$ cat src/rtl/clkgen_pkg.sv
// Shared definitions for the clock-domain controller: FSM encoding,
// parameter defaults and the saturating loss-counter helper.
package clkgen_pkg;

  localparam logic [1:0] ST_WAIT_LOCK = 2'd0;
  localparam logic [1:0] ST_STABLE    = 2'd1;
  localparam logic [1:0] ST_RUN       = 2'd2;
  localparam logic [1:0] ST_LOST      = 2'd3;

  typedef logic [1:0] state_t;

  localparam int LOCK_STABLE_DEF = 1024;
  localparam int DIV_RESET_DEF   = 0;
  localparam int LOSS_W          = 8;

  // Increment that sticks at all-ones instead of wrapping.
  function automatic logic [LOSS_W-1:0] sat_inc(input logic [LOSS_W-1:0] v);
    return (&v) ? v : v + 1'b1;
  endfunction

endpackage

$ cat src/rtl/ce_divider.sv
// One clock-enable channel: divider register, phase counter and the
// registered strobe. The counter runs only in RUN; en gates the strobe only,
// so masking a channel never disturbs its phase.
module ce_divider #(
  parameter int DIV_W     = 8,
  parameter int DIV_RESET = 0
) (
  input  logic             clock,
  input  logic             reset_n,
  input  logic             i_run,
  input  logic             i_ce_ok,
  input  logic             i_we,
  input  logic [DIV_W-1:0] i_val,
  input  logic             i_en,
  output logic             o_ce
);

  logic [DIV_W-1:0] r_div;
  logic [DIV_W-1:0] r_cnt;
  logic             r_ce;

  // Divider register, loadable in any controller state.
  always_ff @(posedge clock or negedge reset_n) begin
    if (!reset_n)  r_div <= DIV_W'(DIV_RESET);
    else if (i_we) r_div <= i_val;
  end

  // Phase counter 0..D; a write restarts it and takes precedence over the wrap.
  always_ff @(posedge clock or negedge reset_n) begin
    if (!reset_n)            r_cnt <= '0;
    else if (!i_run)         r_cnt <= '0;
    else if (i_we)           r_cnt <= '0;
    else if (r_cnt == r_div) r_cnt <= '0;
    else                     r_cnt <= r_cnt + 1'b1;
  end

  // Strobe on phase 0; i_ce_ok drops in the last RUN cycle so nothing leaks into LOST.
  always_ff @(posedge clock or negedge reset_n) begin
    if (!reset_n) r_ce <= 1'b0;
    else          r_ce <= i_ce_ok && i_en && (r_cnt == '0);
  end

  assign o_ce = r_ce;

endmodule

$ cat src/rtl/clk_domain_ctrl.sv
// PLL lock qualification and clock-enable generation.
//
// state      | meaning
// WAIT_LOCK  | waiting for synchronised lock; stability counter held at 0
// STABLE     | counting continuous lock cycles towards release
// RUN        | lock qualified: downstream reset released, strobes active
// LOST       | one cycle after lock dropped; bumps the loss counter
module clk_domain_ctrl
  import clkgen_pkg::*;
#(
  parameter  int NUM_CH      = 4,
  parameter  int DIV_W       = 8,
  parameter  int LOCK_STABLE = LOCK_STABLE_DEF,
  parameter  int DIV_RESET   = DIV_RESET_DEF,
  localparam int CH_W        = (NUM_CH > 1) ? $clog2(NUM_CH) : 1
) (
  input  logic              clock,
  input  logic              reset_n,
  input  logic              pll_lock,
  input  logic              div_we,
  input  logic [CH_W-1:0]   div_ch,
  input  logic [DIV_W-1:0]  div_val,
  input  logic [NUM_CH-1:0] en_mask,
  output logic [NUM_CH-1:0] ce_out,
  output logic              sys_reset_n,
  output logic              locked,
  output logic [LOSS_W-1:0] lock_loss_cnt
);

  localparam int STAB_W = (LOCK_STABLE > 1) ? $clog2(LOCK_STABLE) : 1;
  localparam logic [STAB_W-1:0] STAB_LAST = STAB_W'(LOCK_STABLE - 1);

  logic              r_lock_meta;
  logic              r_lock_s;
  state_t            r_state;
  state_t            w_state_nxt;
  logic [STAB_W-1:0] r_stab_cnt;
  logic              r_locked;
  logic [LOSS_W-1:0] r_loss_cnt;
  logic              w_run;
  logic              w_ce_ok;

  // Two-flop synchroniser for the asynchronous PLL lock.
  always_ff @(posedge clock or negedge reset_n) begin
    if (!reset_n) begin
      r_lock_meta <= 1'b0;
      r_lock_s    <= 1'b0;
    end else begin
      r_lock_meta <= pll_lock;
      r_lock_s    <= r_lock_meta;
    end
  end

  // Next-state decode for lock qualification.
  always_comb begin
    w_state_nxt = r_state;
    case (r_state)
      ST_WAIT_LOCK: if (r_lock_s) w_state_nxt = ST_STABLE;
      ST_STABLE: begin
        if (!r_lock_s)                     w_state_nxt = ST_WAIT_LOCK;
        else if (r_stab_cnt == STAB_LAST)  w_state_nxt = ST_RUN;
      end
      ST_RUN:       if (!r_lock_s) w_state_nxt = ST_LOST;
      default:      w_state_nxt = ST_WAIT_LOCK;
    endcase
  end

  // State register.
  always_ff @(posedge clock or negedge reset_n) begin
    if (!reset_n) r_state <= ST_WAIT_LOCK;
    else          r_state <= w_state_nxt;
  end

  // Stability counter: counts only while in STABLE, so every entry starts from 0.
  always_ff @(posedge clock or negedge reset_n) begin
    if (!reset_n)                 r_stab_cnt <= '0;
    else if (r_state == ST_STABLE) r_stab_cnt <= r_stab_cnt + 1'b1;
    else                          r_stab_cnt <= '0;
  end

  // Lock indication registered from next state so it is high exactly in RUN cycles.
  always_ff @(posedge clock or negedge reset_n) begin
    if (!reset_n) r_locked <= 1'b0;
    else          r_locked <= (w_state_nxt == ST_RUN);
  end

  // Lock-loss counter; reset is not a loss because only LOST increments it.
  always_ff @(posedge clock or negedge reset_n) begin
    if (!reset_n)               r_loss_cnt <= '0;
    else if (r_state == ST_LOST) r_loss_cnt <= sat_inc(r_loss_cnt);
  end

  assign w_run   = (r_state == ST_RUN);
  assign w_ce_ok = w_run && (w_state_nxt == ST_RUN);

  for (genvar gi = 0; gi < NUM_CH; gi++) begin : g_ch
    logic w_we;
    assign w_we = div_we && (div_ch == CH_W'(gi));

    ce_divider #(
      .DIV_W     (DIV_W),
      .DIV_RESET (DIV_RESET)
    ) u_div (
      .clock   (clock),
      .reset_n (reset_n),
      .i_run   (w_run),
      .i_ce_ok (w_ce_ok),
      .i_we    (w_we),
      .i_val   (div_val),
      .i_en    (en_mask[gi]),
      .o_ce    (ce_out[gi])
    );
  end

  assign locked        = r_locked;
  assign sys_reset_n   = r_locked;
  assign lock_loss_cnt = r_loss_cnt;

endmodule

$ cat config.mk
export PLATFORM = asap7
export DESIGN_NAME = clk_domain_ctrl
export DESIGN_NICKNAME = d
export VERILOG_FILES = /design/src/rtl/clkgen_pkg.sv /design/src/rtl/ce_divider.sv /design/src/rtl/clk_domain_ctrl.sv
export SDC_FILE = /design/constraint.sdc
export NUM_CORES = 1
export LEC_CHECK = 0
export ABC_AREA = 0
export BUFFER_PORTS_ARGS = -buffer_cell BUFx2_ASAP7_75t_R
export CELL_PAD_IN_SITES_DETAIL_PLACEMENT = 1
export CELL_PAD_IN_SITES_GLOBAL_PLACEMENT = 2
export CORE_ASPECT_RATIO = 0.9
export CORE_UTILIZATION = 47
export CORNER = WC
export CTS_BUF_LIST = BUFx4_ASAP7_75t_R BUFx8_ASAP7_75t_R BUFx16f_ASAP7_75t_R
export CTS_CLUSTER_SIZE = 14
export DETAILED_ROUTE_END_ITERATION = 16
export PLACE_DENSITY_LB_ADDON = 0.1
export SLEW_MARGIN = 25
export SYNTH_ARGS = -nofsm -noshare
export SYNTH_HDL_FRONTEND = slang
export SYNTH_SLANG_ARGS = --single-unit
$ cat constraint.sdc
# times in ps, capacitances in fF
create_clock -name clock -period 1400 [get_ports clock]
set_input_delay 350 -clock clock [delete_from_list [all_inputs] [get_ports clock]]
set_output_delay 350 -clock clock [all_outputs]
set_load 1 [all_outputs]
==> results.json, run 1 <==
{
  "grt_pass1_vias": 3810,
  "antenna_cells": 0,
  "switching_power_mw": 0.03033,
  "hpwlAfterDp_um": 806.9,
  "worst_ep_required_time_ps": 1050,
  "fin_area_um2": 73.77,
  "synth_most_common_cell": "DFFASRHQNx1",
  "vias": 3980,
  "intPower_mw": 0.06590,
  "clock_sink_count": 91,
  "final.setup.tns_ps": 0,
  "seqPwrFrac_pct": 49.5,
  "fin_crit_ps": 637.3,
  "post_synth_num_cell_types": 22,
  "pwr_density_cell_nw_per_um2": 1313,
  "cp-start-kind": "flop",
  "place_congestion": 0.5225,
  "combinationalPowerShare_pct": 17.8,
  "dp.cells": 579,
  "synth_commonest_cells": "DFFASRHQNx1 (91), XOR2x2 (46), NOR2x1 (36)",
  "syn_area_um2": 64.95,
  "nets": 528,
  "critPathMaxStageDelay_ps": 122,
  "synth_top_area_share_pct": 53.11,
  "start_util_pct": 47.66,
  "wl_um": 1132,
  "synthArstFlopShare_pct": 100.0,
  "p_total_mw": 0.09690,
  "layout_setup_ws_ps": 762.7,
  "cts_hold_buf": 0,
  "final_cells": 597,
  "crit_type": "flop to primary output",
  "tritoncts": "done",
  "dp_worst_setup_slack_ps": 719.6,
  "period_share_pct": 45.52,
  "grt_pass1_wl_um": 1869,
  "path_cells": "INVx1 -> BUFx2",
  "dieArea_um2": 189.3,
  "routedWlPerCell_um": 1.896,
  "portBuffers": 31,
  "switching_share_pct": 31.31,
  "clkLatencyLatePin_ps": 94,
  "yosys_most_used_dff": "DFFASRHQNx1",
  "final_core_util_pct": 54.13,
  "cts-root-buf": "BUFx4",
  "io_pins": 32,
  "core_area_um2": 136.3,
  "vias_per_cell": 6.667,
  "netlist_instances": 396,
  "dr.pass1.iters": 2,
  "r2r_slack_ps": 909,
  "leakage_nw": 663.5,
  "yosys.area.top_type": "DFFASRHQNx1",
  "finalMaxSlewViolations": 0,
  "first_iter_violations": 105,
  "finalClockSkew_ps": 6.601,
  "cts_setup_buffers": 0,
  "synth_area_leaders": "DFFASRHQNx1 (53%), XOR2x2 (11%), NOR2x1 (4.8%)",
  "post_cts_resized": 0,
  "hold_path_class": "flop to flop",
  "grt_max_degree": 58,
  "crit_path_top_delay_cell": "DFFASRHQNx1",
  "hold_slack_ps": 68.65,
  "die-width_um": 14.39,
  "dieHeight_um": 13.15,
  "power_frac_clock_pct": 32.7,
  "final_antenna_net_count": 0,
  "maxCapViolations": 0,
  "drc": 0,
  "syn_to_final_growth_pct": 13.58,
  "fmax_ghz": 1.569,
  "clk_pin_slew_ps": 38,
  "post_dp_cell_area_um2": 72.11,
  "setup_viol": 0,
  "grt.overflow.total": 0,
  "relSlewSlack_pct": 31.87,
  "clk_path_buf_depth": 2,
  "numCtsBuffers": 9,
  "seq_area_frac_synth_pct": 53.11,
  "max_slew.worst_pin.slew_ps": 218.0,
  "drive_above_1_share_pct": 23.30,
  "synth_warnings": 1,
  "rows": 41,
  "critPathCaptureType": "primary output",
  "ys_ff_latch": 91,
  "rsz0062_at_grt": "false",
  "status": "finished clean",
  "peakVddDrop_v": 0.0004465,
  "cp.arrival_ps": 287,
  "avgSynthCellArea_um2": 0.1640,
  "htree_num_levels": 3,
  "hold_viol": 0,
  "grt_usage_pct": 7.624,
  "cp_max_fo": 5
}
==> power by group through the flow <==
stage / Sequential, mW / Combinational, mW / Clock, mW
after floorplan: 0.0485 / 0.0144 / 0
after global placement: 0.0492 / 0.0169 / 0
after detailed placement: 0.0492 / 0.0171 / 0
after CTS: 0.0480 / 0.0172 / 0.0323
after global routing: 0.0482 / 0.0183 / 0.0343
final: 0.0479 / 0.0173 / 0.0317
==> kinds of logic (layout without fill, tap and decap cells) <==
family / after synthesis / count (layout) / share of synthesized area (%)
and+or+nand+nor: 163 / 163 / 23.48
AOI/OAI and AO/OA: 50 / 50 / 7.475
xor gates and xnor gates: 49 / 49 / 12.10
other: 1 / 91 / 0.06734
DFF: 91 / 91 / 53.11
buffers and inverters: 42 / 71 / 3.771
==> worst paths after layout <==
kind / startpoint / end / cells after the start
worst max-delay path: lock_loss_cnt[0]$_DFFE_PN0P_ / lock_loss_cnt[0] / 2
worst min-delay path: r_lock_meta$_DFF_PN0_ / r_lock_s$_DFF_PN0_ / 1
worst max register to register: r_stab_cnt[0]$_DFF_PN0_ / r_state[1]$_DFF_PN0_ / 4
worst min register to register: r_lock_meta$_DFF_PN0_ / r_lock_s$_DFF_PN0_ / 1
max in group asynchronous: reset_n / g_ch[0].u_div.r_cnt[4]$_DFF_PN0_ / 2
min in group asynchronous: reset_n / lock_loss_cnt[0]$_DFFE_PN0P_ / 1
==> worst max-delay path: cells and delay by family (launching register included) <==
kind / cells / cell delay (ps)
buffers and inverters: 2 / 71
flip-flops: 1 / 122
==> routing by layer <==
| layer | part of all wire [%] | up-vias | routed length [µm] | track usage [%] |
|---|---|---|---|---|
| M1 | - | 1492 | - | - |
| M2 | 40 | 2302 | 455 | 17.78 |
| M7 | 0 | - | 0 | 0 |
| M4 | 7.2 | 17 | 82 | 2.975 |
| M3 | 51 | 169 | 576 | 15.20 |
| M6 | 0 | 0 | 0 | 0 |
| M5 | 1.4 | 0 | 16 | 1.528 |
==> registers in the layout, indices dropped and copies added, names as in the netlist <==
register / flops
g_ch.u_div.r_cnt: 32
g_ch.u_div.r_div: 32
r_stab_cnt: 10
lock_loss_cnt: 8
g_ch.u_div.o_ce: 4
r_state: 2
locked: 1
r_lock_meta: 1
r_lock_s: 1
==> layout make-up <==
cell class / instances / area, µm²
Tap cell: 82 / 2.391
Sequential cell: 91 / 34.50
Timing Repair Buffer: 34 / 2.552
Tie cell: 91 / 3.980
Clock buffer: 11 / 1.123
Multi-Input combinational cell: 262 / 27.96
Fill cell: 903 / 62.52
Clock inverter: 5 / 0.3499
Inverter: 21 / 0.9185
==> layout by cell type (no fill, tap or decap) <==
cell         count
BUFx3            3
BUFx2           30
XNOR2x2          3
OR2x2            5
AND3x1          29
NAND2x2          1
OR5x2            3
OA21x2           7
XOR2x2          46
INVx3            1
INVx1           21
AND2x2           3
TIEHIx1         91
OAI21x1         12
DFFASRHQNx1     91
NAND2x1         20
BUFx4           12
NOR2x1          36
AOI21x1          1
AND3x2           2
OR4x1           17
OR3x1           15
AO21x1          30
INVx5            1
INVx2            3
AND4x1          28
OR5x1            4
No activity file was read; power rests on OpenSTA's default activity.
==> run 2: changes to the inputs <==
--- a/config.mk
+++ b/config.mk
@@ -10,7 +10,7 @@
 export CELL_PAD_IN_SITES_DETAIL_PLACEMENT = 1
 export CELL_PAD_IN_SITES_GLOBAL_PLACEMENT = 2
 export CORE_ASPECT_RATIO = 0.9
-export CORE_UTILIZATION = 47
+export CORE_UTILIZATION = 39
 export CORNER = WC
 export CTS_BUF_LIST = BUFx4_ASAP7_75t_R BUFx8_ASAP7_75t_R BUFx16f_ASAP7_75t_R
 export CTS_CLUSTER_SIZE = 14
==> constraint.sdc (replaced) <==
# times in ps, capacitances in fF
create_clock -name clock -period 540 [get_ports clock]
set_input_delay 135 -clock clock [delete_from_list [all_inputs] [get_ports clock]]
set_output_delay 135 -clock clock [all_outputs]
set_load 1 [all_outputs]
==> run 2 against run 1 <==
Net effect: total power grew to 2.7 times the previous value; hold slack got worse by 33 ps; critical path depth increased by 2; clock skew rose by 0.95 ps; highest routed layer unchanged; cell count up 2.2%; combinational power rose to 2.6 times the previous value; register-to-register slack got worse by 860 ps; critical endpoint is now r_state[1]$_DFF_PN0_; largest power group unchanged; count of clock-buffer cells in the layout unchanged; flip-flop and latch count is the same; utilization down 8.8 points; die area rose by 17%.
==> results.json, run 2 (synthesis results as in run 1) <==
{
  "die-width_um": 15.60,
  "vias": 3976,
  "status": "finished clean",
  "dr.pass1.iters": 2,
  "start_util_pct": 39.44,
  "hold_viol": 0,
  "grt_pass1_vias": 3912,
  "post_cts_resized": 0,
  "dp.cells": 594,
  "r2r_end": "r_state[1]$_DFF_PN0_",
  "final.setup.tns_ps": 0,
  "leakage_nw": 674.6,
  "rows": 45,
  "r2r_slack_ps": 53,
  "cp-start-kind": "flop",
  "rr_worst_depth": 4,
  "dieArea_um2": 222.2,
  "clock_sink_count": 91,
  "htree_num_levels": 3,
  "maxCapViolations": 0,
  "nets": 533,
  "setup_viol": 0,
  "critPathBufInv": 0,
  "numCtsBuffers": 9,
  "crit_path_top_delay_cell": "DFFASRHQNx1",
  "place_congestion": 0.5428,
  "cp-endpoint": "r_state[1]$_DFF_PN0_",
  "rsz0062_at_grt": "false",
  "drive_above_1_share_pct": 24.04,
  "cts_hold_buf": 0,
  "fin_area_um2": 74.59,
  "grt_pass1_wl_um": 1946,
  "grt_usage_pct": 6.956,
  "r2r-start": "r_stab_cnt[1]$_DFF_PN0_",
  "crit_start": "r_stab_cnt[1]$_DFF_PN0_",
  "final_antenna_net_count": 0,
  "tritoncts": "done",
  "finalClockSkew_ps": 7.554,
  "portBuffers": 31,
  "drc": 0,
  "clk_pin_slew_ps": 40,
  "cts-root-buf": "BUFx4",
  "crit_type": "flop to flop",
  "cp.arrival_ps": 550,
  "wl_um": 1194,
  "critPathMaxStageDelay_ps": 119,
  "cp_top_family": "simple AND/OR/NAND/NOR gates",
  "worst_ep_required_time_ps": 603,
  "max_slew.worst_pin.slew_ps": 191.0,
  "p_total_mw": 0.2590,
  "crit_cells": 4,
  "hold_path_class": "input port to flop",
  "pwr_density_cell_nw_per_um2": 3473,
  "fmax_ghz": 2.055,
  "finalMaxSlewViolations": 0,
  "antenna_cells": 0,
  "first_iter_violations": 100,
  "n_fill_cell": 1001,
  "dieHeight_um": 14.24,
  "routedWlPerCell_um": 1.957,
  "hpwlAfterDp_um": 849.5,
  "reg_top3": "g_ch.u_div.r_cnt: 32 flops, g_ch.u_div.r_div: 32 flops, r_stab_cnt: 10 flops",
  "period_share_pct": 90.13,
  "crit_top_cell": "OR5x2",
  "cp_max_fo": 6,
  "cts_setup_buffers": 0,
  "peakVddDrop_v": 0.001121,
  "grt.overflow.total": 0,
  "hold_slack_ps": 35.48,
  "io_pins": 32,
  "relSlewSlack_pct": 40.30,
  "final_cells": 610,
  "path_cells": "OR5x2 -> OR5x2 -> OR5x2 -> NAND2x2",
  "vias_per_cell": 6.518,
  "fin_crit_ps": 486.7,
  "syn_to_final_growth_pct": 14.84,
  "clk_path_buf_depth": 2,
  "final_cell_mix": "DFFASRHQNx1 (91), TIEHIx1 (91), XOR2x2 (46)",
  "core_area_um2": 164.7,
  "grt_max_degree": 51,
  "critPathCaptureType": "flop",
  "post_dp_cell_area_um2": 72.94,
  "clkLatencyLatePin_ps": 98
}
run 2: cell count changes in the layout (fill, tap and decap cells not counted), sizes merged:
cell	previous run	this run
BUF	45	50
run 2: where the power goes:
group	switching (mW)	leakage, nW	internal, mW
Combinational	0.0190	463	0.0253
Sequential	0.00920	185	0.114
Clock	0.0553	27.2	0.0350
run 2: final cells by class:
| class | count | area [µm²] | area share, % |
|---|---|---|---|
| Clock buffer | 11 | 1.196 | 1.603 |
| Tie cell | 91 | 3.980 | 5.336 |
| Clock inverter | 5 | 0.4520 | 0.6059 |
| Sequential cell | 91 | 34.50 | 46.25 |
| Timing Repair Buffer | 39 | 2.960 | 3.968 |
| Multi-Input combinational cell | 262 | 27.96 | 37.49 |
| Inverter | 21 | 0.9185 | 1.231 |
| Tap cell | 90 | 2.624 | 3.518 |
run 2: how the worst min path moves through the flow:
stage | startpoint | endpoint | slack, ps | cells after the start
after CTS | pll_lock | r_lock_meta$_DFF_PN0_ | 31 | 1
after detailed placement | r_lock_meta$_DFF_PN0_ | r_lock_s$_DFF_PN0_ | 72 | 1
final | pll_lock | r_lock_meta$_DFF_PN0_ | 35 | 1
after global placement | r_lock_meta$_DFF_PN0_ | r_lock_s$_DFF_PN0_ | 70 | 1
after global routing | pll_lock | r_lock_meta$_DFF_PN0_ | 25 | 1
after floorplan | r_lock_meta$_DFF_PN0_ | r_lock_s$_DFF_PN0_ | 67 | 1
run 2: worst register-to-register path: cells and delay by family (launching register included):
kind / cells / stage delay [ps]
AND/OR/NAND/NOR: 4 / 336
flip-flops: 1 / 119
run 2: metrics by stage:
stage               util (%)  worst slack (ps)
finish                 45.29             53.27
CTS                    45.29             53.10
global placement       44.29             62.61
global route           45.29             44.03
floorplan                  -             69.84
detailed placement     44.29             59.03
run 2: layer usage:
metal,vias to the layer above,global-route usage (%),routed length (µm)
M3,124,14.23,606
M7,-,0,0
M2,2330,15.69,505
M4,20,2.679,65
M1,1502,-,-
M5,0,1.362,16
M6,0,0,0
==> run 3: changes to the inputs <==
--- a/config.mk
+++ b/config.mk
@@ -7,12 +7,13 @@
 export LEC_CHECK = 0
 export ABC_AREA = 0
 export BUFFER_PORTS_ARGS = -buffer_cell BUFx2_ASAP7_75t_R
-export CELL_PAD_IN_SITES_DETAIL_PLACEMENT = 1
+export CELL_PAD_IN_SITES_DETAIL_PLACEMENT = 0
 export CELL_PAD_IN_SITES_GLOBAL_PLACEMENT = 2
 export CORE_ASPECT_RATIO = 0.9
 export CORE_UTILIZATION = 39
 export CORNER = WC
 export CTS_BUF_LIST = BUFx4_ASAP7_75t_R BUFx8_ASAP7_75t_R BUFx16f_ASAP7_75t_R
+export CTS_CLUSTER_DIAMETER = 50
 export CTS_CLUSTER_SIZE = 14
 export DETAILED_ROUTE_END_ITERATION = 16
 export PLACE_DENSITY_LB_ADDON = 0.1
==> run 3 against run 2 <==
Net effect: total power down 1.2%; maximum frequency up 0.87%; register-to-register slack better by 4 ps; critical endpoint unchanged; hold slack better by 0.10 ps; design area about the same; sequential power about the same.
==> results.json, run 3 (synthesis results as in run 1) <==
{
  "drive_above_1_share_pct": 24.04,
  "period_share_pct": 89.36,
  "post_cts_resized": 0,
  "grt.overflow.total": 0,
  "dieArea_um2": 222.2,
  "antenna_cells": 0,
  "maxCapViolations": 0,
  "relSlewSlack_pct": 40.32,
  "n_fill_cell": 869,
  "grt_pass1_wl_um": 1820,
  "cts_setup_buffers": 0,
  "final_antenna_net_count": 0,
  "p_total_mw": 0.2559,
  "vias": 3925,
  "numCtsBuffers": 9,
  "nets": 533,
  "final.setup.tns_ps": 0,
  "syn_to_final_growth_pct": 14.77,
  "hp-start": "pll_lock",
  "setup_viol": 0,
  "rsz0062_at_grt": "false",
  "hold_path_class": "input port to flop",
  "rows": 45,
  "cts-root-buf": "BUFx4",
  "io_pins": 32,
  "cts_hold_buf": 0,
  "clk_path_buf_depth": 2,
  "peakVddDrop_v": 0.001501,
  "clock_sink_count": 91,
  "fin_crit_ps": 482.5,
  "cp_max_fo": 6,
  "hold_viol": 0,
  "die-width_um": 15.60,
  "r2r-start": "r_stab_cnt[1]$_DFF_PN0_",
  "drc": 0,
  "clk_pin_slew_ps": 40,
  "r2r_slack_ps": 57,
  "portBuffers": 31,
  "r2r_end": "r_state[1]$_DFF_PN0_",
  "max_slew.worst_pin.slew_ps": 191.0,
  "hold_depth": 1,
  "htree_num_levels": 3,
  "vias_per_cell": 6.434,
  "dieHeight_um": 14.24,
  "final_cell_mix": "DFFASRHQNx1 (91), TIEHIx1 (91), XOR2x2 (46)",
  "rr_worst_depth": 4,
  "dr.pass1.iters": 3,
  "cp-start-kind": "flop",
  "tritoncts": "done",
  "critPathCaptureType": "flop",
  "finalMaxSlewViolations": 0,
  "dp_worst_setup_slack_ps": 61.54,
  "first_iter_violations": 77,
  "worst_ep_required_time_ps": 603,
  "crit_type": "flop to flop",
  "grt_pass1_vias": 3663,
  "core_area_um2": 164.7,
  "fmax_ghz": 2.072,
  "holdPathEnd": "r_lock_meta$_DFF_PN0_",
  "hpwlAfterDp_um": 804.5,
  "pwr_density_cell_nw_per_um2": 3433,
  "routedWlPerCell_um": 1.864,
  "leakage_nw": 673.4,
  "start_util_pct": 39.44,
  "place_congestion": 0.5428,
  "finalClockSkew_ps": 7.480,
  "reg_top3": "g_ch.u_div.r_cnt: 32 flops, g_ch.u_div.r_div: 32 flops, r_stab_cnt: 10 flops",
  "clkLatencyLatePin_ps": 96,
  "status": "finished clean",
  "layout_setup_ws_ps": 57.48,
  "cp.arrival_ps": 545,
  "grt_max_degree": 51,
  "grt_usage_pct": 6.488,
  "wl_um": 1137
}
[run 3: cell types whose count changed in the layout (fill, tap and decap cells not counted)]
cell,previous run,this run
INVx2,0,2
INVx3,2,0
BUFx4,11,12
INVx6,1,0
[run 3: layout make-up]
| class | instances | area (µm²) | share of cell area (%) |
|---|---|---|---|
| Sequential cell | 91 | 34.50 | 46.27 |
| Tie cell | 91 | 3.980 | 5.339 |
| Timing Repair Buffer | 39 | 2.960 | 3.970 |
| Inverter | 21 | 0.9185 | 1.232 |
| Clock inverter | 4 | 0.3062 | 0.4107 |
| Tap cell | 90 | 2.624 | 3.520 |
| Clock buffer | 12 | 1.298 | 1.741 |
| Multi-Input combinational cell | 262 | 27.96 | 37.51 |
[run 3: worst max path at each step]
stage                            start                   end  slack, ps  cells past startpoint
3_5_place_dp   r_stab_cnt[1]$_DFF_PN0_  r_state[1]$_DFF_PN0_         62                      4
4_1_cts        r_stab_cnt[1]$_DFF_PN0_  r_state[1]$_DFF_PN0_         57                      4
3_3_place_gp   r_stab_cnt[1]$_DFF_PN0_  r_state[1]$_DFF_PN0_         63                      4
6_report       r_stab_cnt[1]$_DFF_PN0_  r_state[1]$_DFF_PN0_         57                      4
2_1_floorplan  r_stab_cnt[0]$_DFF_PN0_  r_state[1]$_DFF_PN0_         70                      4
5_1_grt        r_stab_cnt[1]$_DFF_PN0_  r_state[1]$_DFF_PN0_         46                      4
[run 3: critical path, cell delays in order (launching register included)]
cell         delay [ps]
DFFASRHQNx1         117
OR5x2               109
OR5x2               102
OR5x2               102
NAND2x2              21
[run 3: stage by stage]
stage / std cells / util, % / cell area (µm²) / hold WS [ps]
detailed placement: 594 / 44.29 / 72.94 / 70.00
global placement: 594 / 44.29 / 72.94 / 69.75
floorplan: 486 / - / 68.89 / 67.23
finish: 610 / 45.27 / 74.55 / 35.58
global route: 610 / 45.27 / 74.55 / 24.47
CTS: 610 / 45.27 / 74.55 / 30.96
[run 3: power breakdown]
part           switching, mW  leakage, nW  internal (mW)
registers            0.00905          185          0.114
logic                 0.0188          463         0.0253
clock network         0.0516         26.0         0.0360
[run 3: routing by layer]
| layer | up-vias | wire [µm] | global-route usage, % |
|---|---|---|---|
| M1 | 1502 | - | - |
| M2 | 2259 | 479 | 14.89 |
| M3 | 149 | 558 | 12.84 |
| M4 | 15 | 85 | 2.873 |
| M5 | 0 | 14 | 1.154 |
| M6 | 0 | 0 | 0 |
| M7 | - | 0 | 0 |
